$ cat config.mk
export PLATFORM = ihp-sg13g2
export DESIGN_NAME = tcam_fanout_router
export DESIGN_NICKNAME = d
export VERILOG_FILES = /design/src/rtl/tcam_fanout_router.sv
export SDC_FILE = /design/constraint.sdc
export NUM_CORES = 1
export LEC_CHECK = 0
export ABC_AREA = 1
export BUFFER_PORTS_ARGS = -buffer_cell sg13g2_buf_4
export CAP_MARGIN = 20
export CORE_UTILIZATION = 40
export CTS_BUF_LIST = sg13g2_buf_4
export DETAILED_ROUTE_END_ITERATION = 8
export PLACE_DENSITY_LB_ADDON = 0.05
export SETUP_SLACK_MARGIN = 0.02
export SLEW_MARGIN = 25
export SYNTH_ARGS = -nofsm -noshare
export SYNTH_HDL_FRONTEND = slang
export SYNTH_SLANG_ARGS = --single-unit
$ cat constraint.sdc
create_clock -name clk -period 3.35 [get_ports clk]
set_clock_uncertainty 0.1 [all_clocks]
set_input_delay 0.67 -clock clk [delete_from_list [all_inputs] [get_ports clk]]
set_output_delay 0.67 -clock clk [all_outputs]
set_load 0.03 [all_outputs]
$ cat src/rtl/tcam_fanout_router.sv
// TCAM routing table for the spike-routing path.
// A packet key is masked-matched against every valid entry; each hit is then
// streamed out lowest address first over a valid/ready handshake.
module tcam_fanout_router #(
   parameter int ID_Width      = 4,
   parameter int Axon_Width    = 2,
   parameter int Synapse_Width = 2,
   parameter int Weight_Width  = 4,
   parameter int Words         = 16,
   parameter int Bits          = ID_Width + Axon_Width + Synapse_Width,
   parameter int AddressSize   = $clog2(Words)
) (
   input  logic                    clk,
   input  logic                    rst_n,
   input  logic                    flush,
   input  logic                    cfg_we,
   output logic                    cfg_ready,
   input  logic [AddressSize-1:0]  cfg_addr,
   input  logic [Bits-1:0]         cfg_key,
   input  logic [Bits-1:0]         cfg_care,
   input  logic [ID_Width-1:0]     cfg_dst,
   input  logic [Weight_Width-1:0] cfg_weight,
   input  logic                    cfg_vld,
   input  logic                    pkt_valid,
   output logic                    pkt_ready,
   input  logic [Bits-1:0]         pkt_key,
   output logic                    out_valid,
   input  logic                    out_ready,
   output logic [ID_Width-1:0]     out_dst,
   output logic [Weight_Width-1:0] out_weight,
   output logic [AddressSize-1:0]  out_addr,
   output logic                    out_last,
   output logic                    miss,
   output logic [AddressSize:0]    hit_cnt
);

   typedef enum logic {IDLE, SCAN} state_t;

   state_t                  state;
   logic                    vld_mem  [Words];
   logic [Bits-1:0]         key_mem  [Words];
   logic [Bits-1:0]         care_mem [Words];
   logic [ID_Width-1:0]     dst_mem  [Words];
   logic [Weight_Width-1:0] wt_mem   [Words];

   logic [Words-1:0]        match_vec;
   logic [Words-1:0]        hit_vec;
   logic [Words-1:0]        hit_rest;
   logic [AddressSize:0]    match_cnt;
   logic                    found;

   localparam logic [Words-1:0] HitOne = {{(Words-1){1'b0}}, 1'b1};

   assign cfg_ready = rst_n & (state == IDLE);
   assign pkt_ready = rst_n & (state == IDLE) & ~flush & ~cfg_we;
   assign hit_rest  = hit_vec & (hit_vec - HitOne);
   assign out_last  = (hit_vec != '0) && (hit_rest == '0);

   // Masked compare of the incoming key against every entry, plus hit popcount
   always_comb begin
      match_vec = '0;
      match_cnt = '0;
      for (int unsigned i = 0; i < Words; i++) begin
         match_vec[i] = vld_mem[i] & ~|((key_mem[i] ^ pkt_key) & care_mem[i]);
         match_cnt    = match_cnt + {{AddressSize{1'b0}}, match_vec[i]};
      end
   end

   // Present the payload of the lowest pending hit; zeros when nothing is pending
   always_comb begin
      found      = 1'b0;
      out_dst    = '0;
      out_weight = '0;
      out_addr   = '0;
      for (int unsigned i = 0; i < Words; i++) begin
         if (hit_vec[i] && !found) begin
            found      = 1'b1;
            out_dst    = dst_mem[i];
            out_weight = wt_mem[i];
            out_addr   = AddressSize'(i);
         end
      end
   end

   // Table storage: cleared by reset, valid bits dropped by flush, written only in IDLE
   always_ff @(posedge clk or negedge rst_n) begin
      if (!rst_n) begin
         for (int unsigned i = 0; i < Words; i++) begin
            vld_mem[i]  <= 1'b0;
            key_mem[i]  <= '0;
            care_mem[i] <= '0;
            dst_mem[i]  <= '0;
            wt_mem[i]   <= '0;
         end
      end else if (flush) begin
         for (int unsigned i = 0; i < Words; i++) begin
            vld_mem[i] <= 1'b0;
         end
      end else if (cfg_we && cfg_ready) begin
         // Addresses at or beyond Words match no loop index and are dropped
         for (int unsigned i = 0; i < Words; i++) begin
            if (cfg_addr == AddressSize'(i)) begin
               vld_mem[i]  <= cfg_vld;
               key_mem[i]  <= cfg_key;
               care_mem[i] <= cfg_care;
               dst_mem[i]  <= cfg_dst;
               wt_mem[i]   <= cfg_weight;
            end
         end
      end
   end

   // Lookup FSM: snapshot hits on accept, then retire one hit per handshake
   always_ff @(posedge clk or negedge rst_n) begin
      if (!rst_n) begin
         state     <= IDLE;
         hit_vec   <= '0;
         out_valid <= 1'b0;
         miss      <= 1'b0;
         hit_cnt   <= '0;
      end else begin
         miss <= 1'b0;
         if (flush) begin
            state     <= IDLE;
            hit_vec   <= '0;
            out_valid <= 1'b0;
         end else begin
            case (state)
               IDLE: begin
                  if (pkt_valid && pkt_ready) begin
                     hit_cnt <= match_cnt;
                     if (match_vec == '0) begin
                        miss <= 1'b1;
                     end else begin
                        hit_vec   <= match_vec;
                        out_valid <= 1'b1;
                        state     <= SCAN;
                     end
                  end
               end
               SCAN: begin
                  if (out_ready) begin
                     hit_vec <= hit_rest;
                     if (out_last) begin
                        out_valid <= 1'b0;
                        state     <= IDLE;
                     end
                  end
               end
               default: state <= IDLE;
            endcase
         end
      end
   end

endmodule

### Word level (Yosys, flattened, before mapping)

Cells that the tools add are included.

* reduce and logical (&&, ||, !) cells: 121
* order comparisons: 0
* eq/ne operators: 19
* mux-type cells: 101
* div/mod/pow operators: 0
* add/sub/neg operators: 16
* shift operators: 0
* bitwise logic cells: 55
* $mul: 0

Operator list (number)
* 2-to-1 mux 4 bit: 46
* AND 8 bit: 16
* OR reduction 8 bit: 16
* XOR 8 bit: 16
* 2-to-1 mux 16 bit: 6
* adder 5 x 1 -> 5 bit: 11
* AND reduction 3 bit: 18
* 2-to-1 mux 1 bit: 46
* nonzero test 2 bit: 17
* == test 4 bit (second input constant): 8
* logical NOT 16 bit: 2
* one-hot mux 16 bit (2 select lines): 1
* AND reduction 2 bit: 16
* logical NOT 1 bit: 31
* AND 1 bit: 19
* logical AND 1 bit: 18
* AND 16 bit: 1
* == test 4 x 3 -> 1 bit (second input constant): 4
* nonzero test 16 bit: 1
* subtractor 16 x 1 -> 16 bit (second input constant): 1
* inequality test 3 bit (second input constant): 3
* == test 4 x 2 -> 1 bit (second input constant): 2
* adder 4 x 1 -> 5 bit: 1
* adder 3 x 1 -> 4 bit: 1
* other kinds (8): 11

* ROM bits: 0
* flip-flop bits (word level): 424
* bits in writable memories: 0
* bits in latches: 0
* memories kept: 0
* output and inout bits: 22
* word-level logic and storage cells: 397
* input bits: 43

### Depth between registers and ports, before layout

Gate-level depths: netlist of the first run.

* depth after elaboration: 46
* gate-level depth with buffers: 28
* gate-level depth less buffers: 27

### Worst setup path before layout of the first run

Ideal clock, no wire load.

* kind: input to register
* from: input pkt_key[4]
* to: register hit_cnt[3]
* arrival time: 2408 ps
* slack: 725 ps
* data required time: 3133 ps
* setup time: 117 ps
* cell stages on the path: 21
* path buffers: 3
* cells stage by stage: buf_16 buf_16 buf_16 o21ai_1 nor2b_1 nor3_2 nand4_1 nand3_1 nand3_1 nand2_2 xnor2_1 nand3_1 nand2_2 nand2_1 nand3_1 nand3_1 o21ai_1 nand2_1 nand2_1 nand3_1 nand2_1

* longest elaborated chain between the ends: 20
* elaborated cells between the ends (all ways): 95

Ends and longest elaborated chain
* from (decl): line 26 `input logic [Bits-1:0] pkt_key,`
* XOR 8 bit: line 64 `match_vec[i] = vld_mem[i] & ~|((key_mem[i] ^ pkt_key) & care_mem[i]);`
* AND 8 bit: line 64
* OR reduction 8 bit: line 64
* logical NOT 1 bit: line 64
* AND 1 bit: line 64
* adder 1 x 1 -> 2 bit: line 65 `match_cnt = match_cnt + {{AddressSize{1'b0}}, match_vec[i]};`
* adder 2 x 1 -> 3 bit: line 65
* adder 3 x 1 -> 4 bit: line 65
* adder 4 x 1 -> 5 bit: line 65
* adder 5 x 1 -> 5 bit (10 in series): line 65
* adder 5 x 1 -> 5 bit *: line 65
* to (signal assigned): line 131 `hit_cnt <= match_cnt;`
* to (decl): line 34 `output logic [AddressSize:0] hit_cnt`

Mark *: on every way between the ends. The rest lies on a longest branch, timed or not.
A chain may end at the register's enable or synchronous reset.

### Worst setup path in the final report of the first run

* from: register hit_vec[1]
* to: output out_weight[3]

* longest elaborated chain between the ends: 44
* elaborated cells between the ends (all ways): 58

Ends and longest elaborated chain
* from (decl): line 47 `logic [Words-1:0] hit_vec;`
* from (signal assigned): line 135 `hit_vec <= match_vec;`
* from (signal assigned): line 143 `hit_vec <= hit_rest;`
* logical AND 1 bit *: line 76 `if (hit_vec[i] && !found) begin`
* 2-to-1 mux 1 bit: line 76
* logical NOT 1 bit: line 76
* logical AND 1 bit: line 76
* 2-to-1 mux 1 bit: line 76
* logical NOT 1 bit: line 76
* logical AND 1 bit: line 76
* 2-to-1 mux 1 bit: line 76
* (+28 left out)
* logical AND 1 bit: line 76
* 2-to-1 mux 1 bit: line 76
* logical NOT 1 bit: line 76
* logical AND 1 bit: line 76
* 2-to-1 mux 1 bit: line 76
* logical NOT 1 bit: line 76
* logical AND 1 bit: line 76
* 2-to-1 mux 4 bit *: line 76
* to (decl): line 30 `output logic [Weight_Width-1:0] out_weight,`

Marked as above.

==> results_dict.tcl, run 1 <==
set metrics [dict create \
    die_h_um 342 \
    cts_root_buf "buf_4" \
    initial_core_util_pct 40.6 \
    powerDensity_mw_per_mm2 279 \
    core_mm2 0.0926 \
    initialDrtViolationCount 806 \
    stdcell_area_mm2 0.0412 \
    dieArea_mm2 0.117 \
    taps 0 \
    maxCapViolCount 0 \
    hold_class "register to register" \
    period_minus_slack_ns 3.23 \
    post_cts_hold_buffer_count 0 \
    yosysTopAreaCell "dfrbpq_1" \
    yosys_warnings 1 \
    maxSlewViolCount 0 \
    gp_congestion 0.464 \
    leakage_nw 3370 \
    drcViolationCount 0 \
    final_util_pct 44.5 \
    finalSetupViolations 0 \
    relSlewSlack_pct 79.1 \
    syn_nets 2411 \
    drt-total-wl_um 87500 \
    cp.arrival_ns 2.46 \
    cts_sinks 424 \
    layoutNonFillerInstCount 2734 \
    path_class "register to output pin" \
    synthTopCellsByArea "dfrbpq_1, nand2_1, o21ai_1" \
    reg2reg_depth 18 \
    htreeDepth 4 \
    die_w_um 342 \
    clock.fmax_mhz 309 \
    rows 80 \
    clock_latency_ns 0.54 \
    io_buffer_count 64 \
    synth_common_cells "nand2_1, o21ai_1, dfrbpq_1" \
    grt_usage_pct 9.80 \
    grt_start_max_net_pins 17 \
    cts_buffers 99 \
    antenna-diode-count 0 \
    worst_pin_slew_ns 0.524 \
    ios 65 \
    grt_pass1_wl_um 130000 \
    vias_per_cell 6.32 \
    dp_hpwl_um 67500 \
    cts_tree "done" \
    path_max_fanout 5 \
    synth.top_cell.area_share_pct 55.2 \
    hold_depth 2 \
    dpl_cell_area_mm2 0.0390 \
    clockBufferDepth 3 \
    total_power_mw 11.5 \
    path_clk_slew_ns 0.04 \
    fanout_violations 1 \
    violations "fanout limit" \
    area_growth_pct 9.42 \
    grt_pass1_vias 17700 \
    antenna_left 0 \
    place_inst 2555 \
    overflow 0 \
    synth_area_mm2 0.0376 \
    synth_flop_cell "dfrbpq_1" \
    yosysUniqueCellTypes 36 \
    ir_worst_vdd_mv 5.39 \
    yosysMostFrequentCell "nand2_1" \
    synth_cells 2368 \
    status "finished, violations left" \
    hold_viol 0 \
    antenna_found_initial 2 \
    fin_crit_sh_pct 96.5 \
    start_kind "register" \
    dr.pass1.iters 5 \
    avgSynthCellArea_um2 15.9 \
    drive_gt1_share_pct 11.1 \
    num_vias 17300 \
    end_kind "output pin" \
    crit_required_ns 2.58 \
    synth_seq_cells 424 \
    wire_per_inst_um 32.0 \
    nets 2717 \
    rsz0062_at_grt "true" \
    ys_seq_area_share_pct 55.2 \
]
layer usage:
metal | routed length (um) | up-vias | global-route usage, %
Metal1 | - | 8815 | -
Metal2 | 43700 | 8233 | 22.8
Metal3 | 41800 | 228 | 16.9
Metal4 | 1940 | 6 | 0
Metal5 | 75 | - | 0
per-stage QoR:
stage | hold slack [ns] | worst slack, ns | setup TNS, ns
floorplan | 0.166 | 0.725 | 0
global placement | 0.176 | 0.0961 | 0
detailed placement | 0.179 | 0.0778 | 0
CTS | 0.177 | 0.0330 | 0
global route | 0.136 | -0.174 | -1.59
finish | 0.190 | 0.117 | 0
power by group:
group	internal [mW]	switching, mW	total [mW]
Clock	1.28	1.35	2.64
Combinational	0.400	0.581	0.981
Sequential	7.65	0.226	7.88
Total	9.33	2.16	11.5
layout by cell type (no fill, tap or decap), types with 5 or more instances in the layout:
cell	Yosys	layout
a21oi_1	34	34
a221oi_1	19	19
a22oi_1	30	30
and2_1	17	17
buf_1	163	299
buf_2	4	22
buf_4	2	182
dfrbpq_1	424	422
inv_1	94	124
inv_2	10	27
nand2_1	619	616
nand2_2	18	21
nand2b_1	33	33
nand3_1	116	116
nand4_1	23	23
nor2_1	85	79
nor2_2	19	25
nor2b_1	69	67
nor2b_2	3	5
nor3_1	18	16
nor3_2	5	7
nor4_1	7	7
o21ai_1	471	471
xnor2_1	16	16
xor2_1	30	30
critical path, cell delays in order, from the launching register on:
cell	delay (ns)
dfrbpq_2	0.20
nor2_2	0.06
nand2_2	0.06
nor2_2	0.08
inv_2	0.04
nor2_2	0.06
inv_2	0.04
nor2_2	0.07
inv_2	0.04
nor2_2	0.07
inv_2	0.04
nor2_2	0.09
inv_2	0.06
nor2_2	0.07
inv_2	0.05
nor2_2	0.07
inv_2	0.04
nor2_2	0.06
inv_2	0.04
nor2_2	0.06
inv_2	0.05
nor2_2	0.07
nand2_2	0.12
buf_8	0.12
nor2b_1	0.06
nor3_1	0.05
nand4_1	0.05
buf_4	0.12
state kept, by name, summed over array words and instances, names as in the netlist:
register   flops
miss           1
hit_cnt        5
key_mem      128
state          1
out_valid      1
dst_mem       64
care_mem     128
wt_mem        64
hit_vec       16
vld_mem       16
layout make-up:
class	count	area [um2]
Fill cell	5725	51400
Sequential cell	424	20800
Multi-Input combinational cell	1647	14400
Timing Repair Buffer	394	3470
Clock buffer	113	1640
Inverter	108	651
Clock inverter	48	288
what timing repair did:
action / in CTS / in global routing
gates resized for setup: 8 / 17
endpoints found under the setup margin: 11 / 11
pin swaps: 5 / 11
setup buffers: 6 / 12
path summary, 6_finish.rpt:
path | start | end | slack (ns)
setup / recovery | hit_vec[1] | out_weight[3] | 0.12
hold / removal | care_mem[63] | care_mem[63] | 0.19
setup reg to reg | key_mem[24] | hit_cnt[3] | 0.92
hold reg to reg | care_mem[63] | care_mem[63] | 0.19
max in group asynchronous | rst_n | key_mem[1] | 1.30
min in group asynchronous | rst_n | wt_mem[25] | 0.58
kinds of logic (layout without fill, tap and decap cells):
group           count (synthesis)  after routing  share of synthesized area [%]
compound gates                558            558                           13.9
xor+xnor                       46             46                           1.77
buf+inv                       297            663                           6.80
flops                         424            424                           55.2
simple gates                 1043           1043                           22.3
Power figures use the tool's default switching activity.
==> run 2, diff against run 1 <==
--- a/config.mk
+++ b/config.mk
@@ -11,6 +11,7 @@
 export CORE_UTILIZATION = 40
 export CTS_BUF_LIST = sg13g2_buf_4
 export DETAILED_ROUTE_END_ITERATION = 8
+export GPL_TIMING_DRIVEN = 0
 export PLACE_DENSITY_LB_ADDON = 0.05
 export SETUP_SLACK_MARGIN = 0.02
 export SLEW_MARGIN = 25
==> run 2 against run 1 <==
  * The run still ends with fanout limit unresolved
  * Clock-buffer cell count fell by 16
  * Final area rose by 2.9%
  * Sequential cell count did not move
  * Final cell count rose by 3.8%
  * Critical endpoint is now out_last
  * Largest power group unchanged
==> results_dict.tcl, run 2 (synthesis gave the netlist of run 1 again) <==
set metrics [dict create \
    status "finished, violations left" \
    slowest_delay_ns 0.19 \
    pwr-share-seq_pct 69.0 \
    final_util_pct 45.8 \
    antenna_found_initial 0 \
    antenna-diode-count 0 \
    fin_crit_sh_pct 97.8 \
    num_vias 18500 \
    critPathBufInv 11 \
    r2r_slack_ns 0.67 \
    htreeDepth 4 \
    dieArea_mm2 0.117 \
    maxCapViolCount 0 \
    antenna_left 0 \
    initialDrtViolationCount 934 \
    dr.pass1.iters 5 \
    reg2reg_from "key_mem[14]" \
    grt_pass1_wl_um 158000 \
    rr_endpoint "hit_cnt[3]" \
    sw_frac_of_total_pct 19.4 \
    clockBufferDepth 3 \
    combPwrFrac_pct 9.3 \
    path_max_fanout 3 \
    fanout_violations 1 \
    clock.fmax_mhz 305 \
    crit_family "simple AND/OR/NAND/NOR gates" \
    dpl_cell_area_mm2 0.0401 \
    path_class "register to output pin" \
    vias_per_cell 6.52 \
    reg.largest.list "care_mem x128, key_mem x128" \
    ir_worst_vdd_mv 5.19 \
    cp-endpoint "out_last" \
    worst_slack_ns 0.0729 \
    clock_latency_ns 0.54 \
    path_clk_slew_ns 0.05 \
    finalSetupViolations 0 \
    cts_sinks 424 \
    hold_class "register to register" \
    crit_required_ns 2.58 \
    clkPwrFrac_pct 21.7 \
    final_common_cell "nand2_1" \
    area_growth_pct 12.6 \
    taps 0 \
    maxSlewViolCount 0 \
    worst_pin_slew_ns 0.524 \
    period_minus_slack_ns 3.28 \
    grt_usage_pct 12.5 \
    holdWs_ns 0.192 \
    wire_per_inst_um 39.5 \
    initial_core_util_pct 40.6 \
    dp_slack_ns -0.970 \
    post_cts_hold_buffer_count 0 \
    die_w_um 342 \
    p_sw_mw 2.21 \
    start_kind "register" \
    gp_congestion 0.458 \
    rows 80 \
    violations "fanout limit" \
    reg2reg_depth 20 \
    total_power_mw 11.4 \
    cts_buffers 97 \
    hold_viol 0 \
    powerDensity_mw_per_mm2 269 \
    io_buffer_count 58 \
    stdcell_area_mm2 0.0424 \
    leakage_nw 3310 \
    startpoint "hit_vec[1]" \
    cts_root_buf "buf_4" \
    end_kind "output pin" \
    nets 2833 \
    cp.arrival_ns 2.51 \
    slowest_stage "dfrbpq_2" \
    drive_gt1_share_pct 11.0 \
    ios 65 \
    drcViolationCount 0 \
    fill_cells 5691 \
    grt_pass1_vias 18700 \
    cp.depth 26 \
    grt_start_max_net_pins 17 \
    die_h_um 342 \
    relSlewSlack_pct 79.1 \
    core_mm2 0.0926 \
    cts_tree "done" \
    layout_common_cells "nand2_1, o21ai_1, dfrbpq_1, buf_1, buf_4" \
    cpMostUsedCell "nor2_2" \
    p_int_mw 9.20 \
    rsz0062_at_grt "true" \
    overflow 0 \
    drt-total-wl_um 112000 \
    dp_hpwl_um 87900 \
]
run 2: cell types whose count changed in the layout (fill, tap and decap cells not counted), moves of 4 or more:
cell	previous run	this run
buf_1	299	399
buf_4	182	159
buf_8	4	17
buf_16	0	9
inv_2	27	22
inv_1	124	128
run 2: tightest hold or removal path: cells and delay by family, from the launching register on:
kind               cells  cell delay, ns
DFF                    1            0.18
AOI/OAI and AO/OA      1            0.04
and+or+nand+nor        1            0.04
run 2: routing by layer:
metal / GRT usage, % / wire length (um) / vias to the layer above
Metal5: 0 / 0 / -
Metal3: 22.1 / 55000 / 439
Metal1: - / - / 9066
Metal2: 27.9 / 53000 / 8979
Metal4: 0.322 / 3910 / 0
run 2: cell type report:
| type | count | area (um2) | area share (%) |
|---|---|---|---|
| flip-flops and latches | 424 | 20800 | 49.0 |
| multi-input cells | 1647 | 14400 | 34.0 |
| repair buffers | 326 | 2920 | 6.89 |
| plain buffers | 186 | 1910 | 4.52 |
| clock buffers | 97 | 1410 | 3.32 |
| inverters | 108 | 657 | 1.55 |
| clock inverters | 49 | 290 | 0.685 |
run 2: timing repair:
item | CTS | global route
setup buffers | 35 | 10
setup endpoints to repair | 33 | 65
gates resized for setup | 52 | 21
endpoints found under the hold margin | 0 | 0
pin swaps | 25 | 33
run 2: per-stage QoR:
| step | cells | setup TNS [ns] |
|---|---|---|
| floorplan | 2368 | 0 |
| global placement | 2426 | -869.28 |
| detailed placement | 2651 | -103.00 |
| CTS | 2832 | -0.0599 |
| global route | 2837 | -1.66 |
| finish | 2837 | 0 |
run 2: power groups by stage:
stage | Combinational, mW | Clock, mW | Sequential (mW)
final | 1.06 | 2.48 | 7.87
after floorplan | 0.636 | 0 | 7.91
after global placement | 0.946 | 0 | 8.00
after global routing | 1.17 | 2.67 | 7.90
after CTS | 1.05 | 2.45 | 7.87
after detailed placement | 1.03 | 0 | 7.95
run 2: how the worst min path moves through the flow:
stage / slack [ns] / startpoint / depth (start not counted) / end
floorplan: 0.17 / care_mem[119] / 2 / care_mem[119]
global placement: 0.18 / wt_mem[14] / 2 / wt_mem[14]
detailed placement: 0.18 / dst_mem[8] / 2 / dst_mem[8]
CTS: 0.19 / dst_mem[10] / 2 / dst_mem[10]
global route: 0.20 / care_mem[123] / 2 / care_mem[123]
finish: 0.19 / dst_mem[10] / 2 / dst_mem[10]
==> run 3, diff against run 2 <==
--- a/config.mk
+++ b/config.mk
@@ -7,8 +7,8 @@
 export LEC_CHECK = 0
 export ABC_AREA = 1
 export BUFFER_PORTS_ARGS = -buffer_cell sg13g2_buf_4
-export CAP_MARGIN = 20
-export CORE_UTILIZATION = 40
+export CAP_MARGIN = 30
+export CORE_UTILIZATION = 50
 export CTS_BUF_LIST = sg13g2_buf_4
 export DETAILED_ROUTE_END_ITERATION = 8
 export GPL_TIMING_DRIVEN = 0
==> constraint.sdc (replaced) <==
create_clock -name clk -period 3.35 [get_ports clk]
set_clock_uncertainty 0.1 [all_clocks]
set_input_delay 0.67 -clock clk [delete_from_list [all_inputs] [get_ports clk]]
set_output_delay 0.67 -clock clk [all_outputs]
set_load 0.02 [all_outputs]
==> run 3 against run 2 <==
  * The run still ends with fanout limit unresolved
  * Sequential share of layout area up 0.12 points
  * Final area down 0.24%
  * Clock-buffer cell count unchanged
  * Die area down 18%
==> results_dict.tcl, run 3 (synthesis gave the netlist of run 1 again) <==
set metrics [dict create \
    antenna_left 0 \
    layout_common_cells "nand2_1, o21ai_1, dfrbpq_1, buf_1, buf_4" \
    final_util_pct 56.8 \
    cts_buffers 95 \
    clockBufferDepth 3 \
    antenna_found_initial 1 \
    finalSetupViolations 0 \
    path_max_fanout 3 \
    clock.fmax_mhz 305 \
    end_kind "output pin" \
    crit_required_ns 2.58 \
    antenna-diode-count 0 \
    io_buffer_count 58 \
    area_growth_pct 12.3 \
    die_h_um 309 \
    die_w_um 309 \
    violations "fanout limit" \
    maxCapViolCount 0 \
    path_class "register to output pin" \
    num_vias 18800 \
    total_power_mw 11.4 \
    cts_sinks 424 \
    maxSlewViolCount 0 \
    overflow 0 \
    path_clk_slew_ns 0.05 \
    dieArea_mm2 0.0957 \
    reg.largest.list "care_mem x128, key_mem x128" \
    relSlewSlack_pct 82.0 \
    initialDrtViolationCount 1299 \
    leakage_nw 2200 \
    period_minus_slack_ns 3.28 \
    fanout_violations 1 \
    hold_class "register to register" \
    drcViolationCount 0 \
    dp_hpwl_um 83000 \
    grt_pass1_wl_um 151000 \
    r2r_slack_ns 0.81 \
    rows 72 \
    reg2reg_depth 19 \
    taps 0 \
    grt_usage_pct 14.3 \
    cp.arrival_ns 2.51 \
    status "finished, violations left" \
    htreeDepth 4 \
    hold_depth 2 \
    grt_start_max_net_pins 17 \
    cts_tree "done" \
    gp_congestion 0.478 \
    core_mm2 0.0745 \
    start_kind "register" \
    drive_gt1_share_pct 11.3 \
    hold_viol 0 \
    grt_pass1_vias 18400 \
    rsz0062_at_grt "true" \
    dr_wl_metal3_um 50900 \
    fin_crit_sh_pct 98.0 \
    worst_pin_slew_ns 0.451 \
    wire_per_inst_um 37.5 \
    nets 2818 \
    ir_worst_vdd_mv 15.2 \
    top_layer_used "Metal5" \
    drt-metal2-wl_um 49700 \
    vias_per_cell 6.67 \
    dr.pass1.iters 5 \
    cts_root_buf "buf_4" \
    initial_core_util_pct 50.5 \
    clock_latency_ns 0.48 \
    drt-total-wl_um 106000 \
    final_common_cell "nand2_1" \
    powerDensity_mw_per_mm2 269 \
    route.metal4.wl_um 5060 \
    ios 65 \
]
-- run 3: worst paths after layout --
path                                  start            end
worst max register to register   key_mem[8]     hit_cnt[3]
min in group asynchronous             rst_n     wt_mem[21]
worst min-delay path            dst_mem[13]    dst_mem[13]
max in group asynchronous             rst_n  care_mem[101]
worst min register to register  dst_mem[13]    dst_mem[13]
worst max-delay path             hit_vec[1]       out_last
-- run 3: what timing repair did --
action	CTS	global route
hold buffers	0	0
gates resized for setup	18	55
hold endpoints to repair	0	0
setup buffers	14	19
endpoints found under the setup margin	177	201
pin swaps	6	31
-- run 3: cell type report --
type | instances | area (um2)
multi-input cells | 1647 | 14400
plain buffers | 187 | 1940
fillers | 4164 | 32200
clock inverters | 49 | 298
flip-flops and latches | 424 | 20800
repair buffers | 312 | 2790
clock buffers | 97 | 1410
inverters | 108 | 657
-- run 3: stage by stage --
| step | TNS, ns | cells | hold WS [ns] | cell area [um2] | setup slack, ns |
|---|---|---|---|---|---|
| after floorplan | 0 | 2368 | 0.166 | 37600 | 0.725 |
| after global placement | -795.00 | 2426 | 0.175 | 38500 | -1.84 |
| after detailed placement | -159.02 | 2650 | 0.179 | 40100 | -0.886 |
| after CTS | 0 | 2810 | 0.192 | 42000 | 0.0156 |
| after global routing | -1.37 | 2824 | 0.204 | 42300 | -0.205 |
| final | 0 | 2824 | 0.192 | 42300 | 0.0683 |
-- run 3: routing by layer --
metal	vias to the layer above	track usage, %
Metal1	9030	-
Metal5	-	0.0759
Metal2	9170	32.9
Metal4	15	0.222
Metal3	624	24.9
-- run 3: worst max-delay path, stage by stage (launching register included) --
cell	delay [ns]
dfrbpq_2	0.20
nor2_2	0.08
nand2_2	0.07
nor2_2	0.08
inv_2	0.04
nor2_2	0.07
inv_2	0.04
nor2_2	0.07
inv_2	0.04
nor2_2	0.06
inv_2	0.04
nor2_2	0.08
inv_2	0.06
nor2_2	0.07
inv_2	0.05
nor2_2	0.08
inv_2	0.05
nor2_2	0.07
buf_8	0.09
inv_4	0.02
nor2_2	0.07
nor2_2	0.08
inv_2	0.03
nand4_1	0.13
or3_1	0.20
nor2_2	0.08
buf_8	0.09
-- run 3: power by group --
group,total (mW),internal [mW],switching (mW)
Sequential,7.88,7.65,0.230
Clock,2.45,1.12,1.33
Combinational,1.05,0.436,0.610
Total,11.4,9.20,2.17
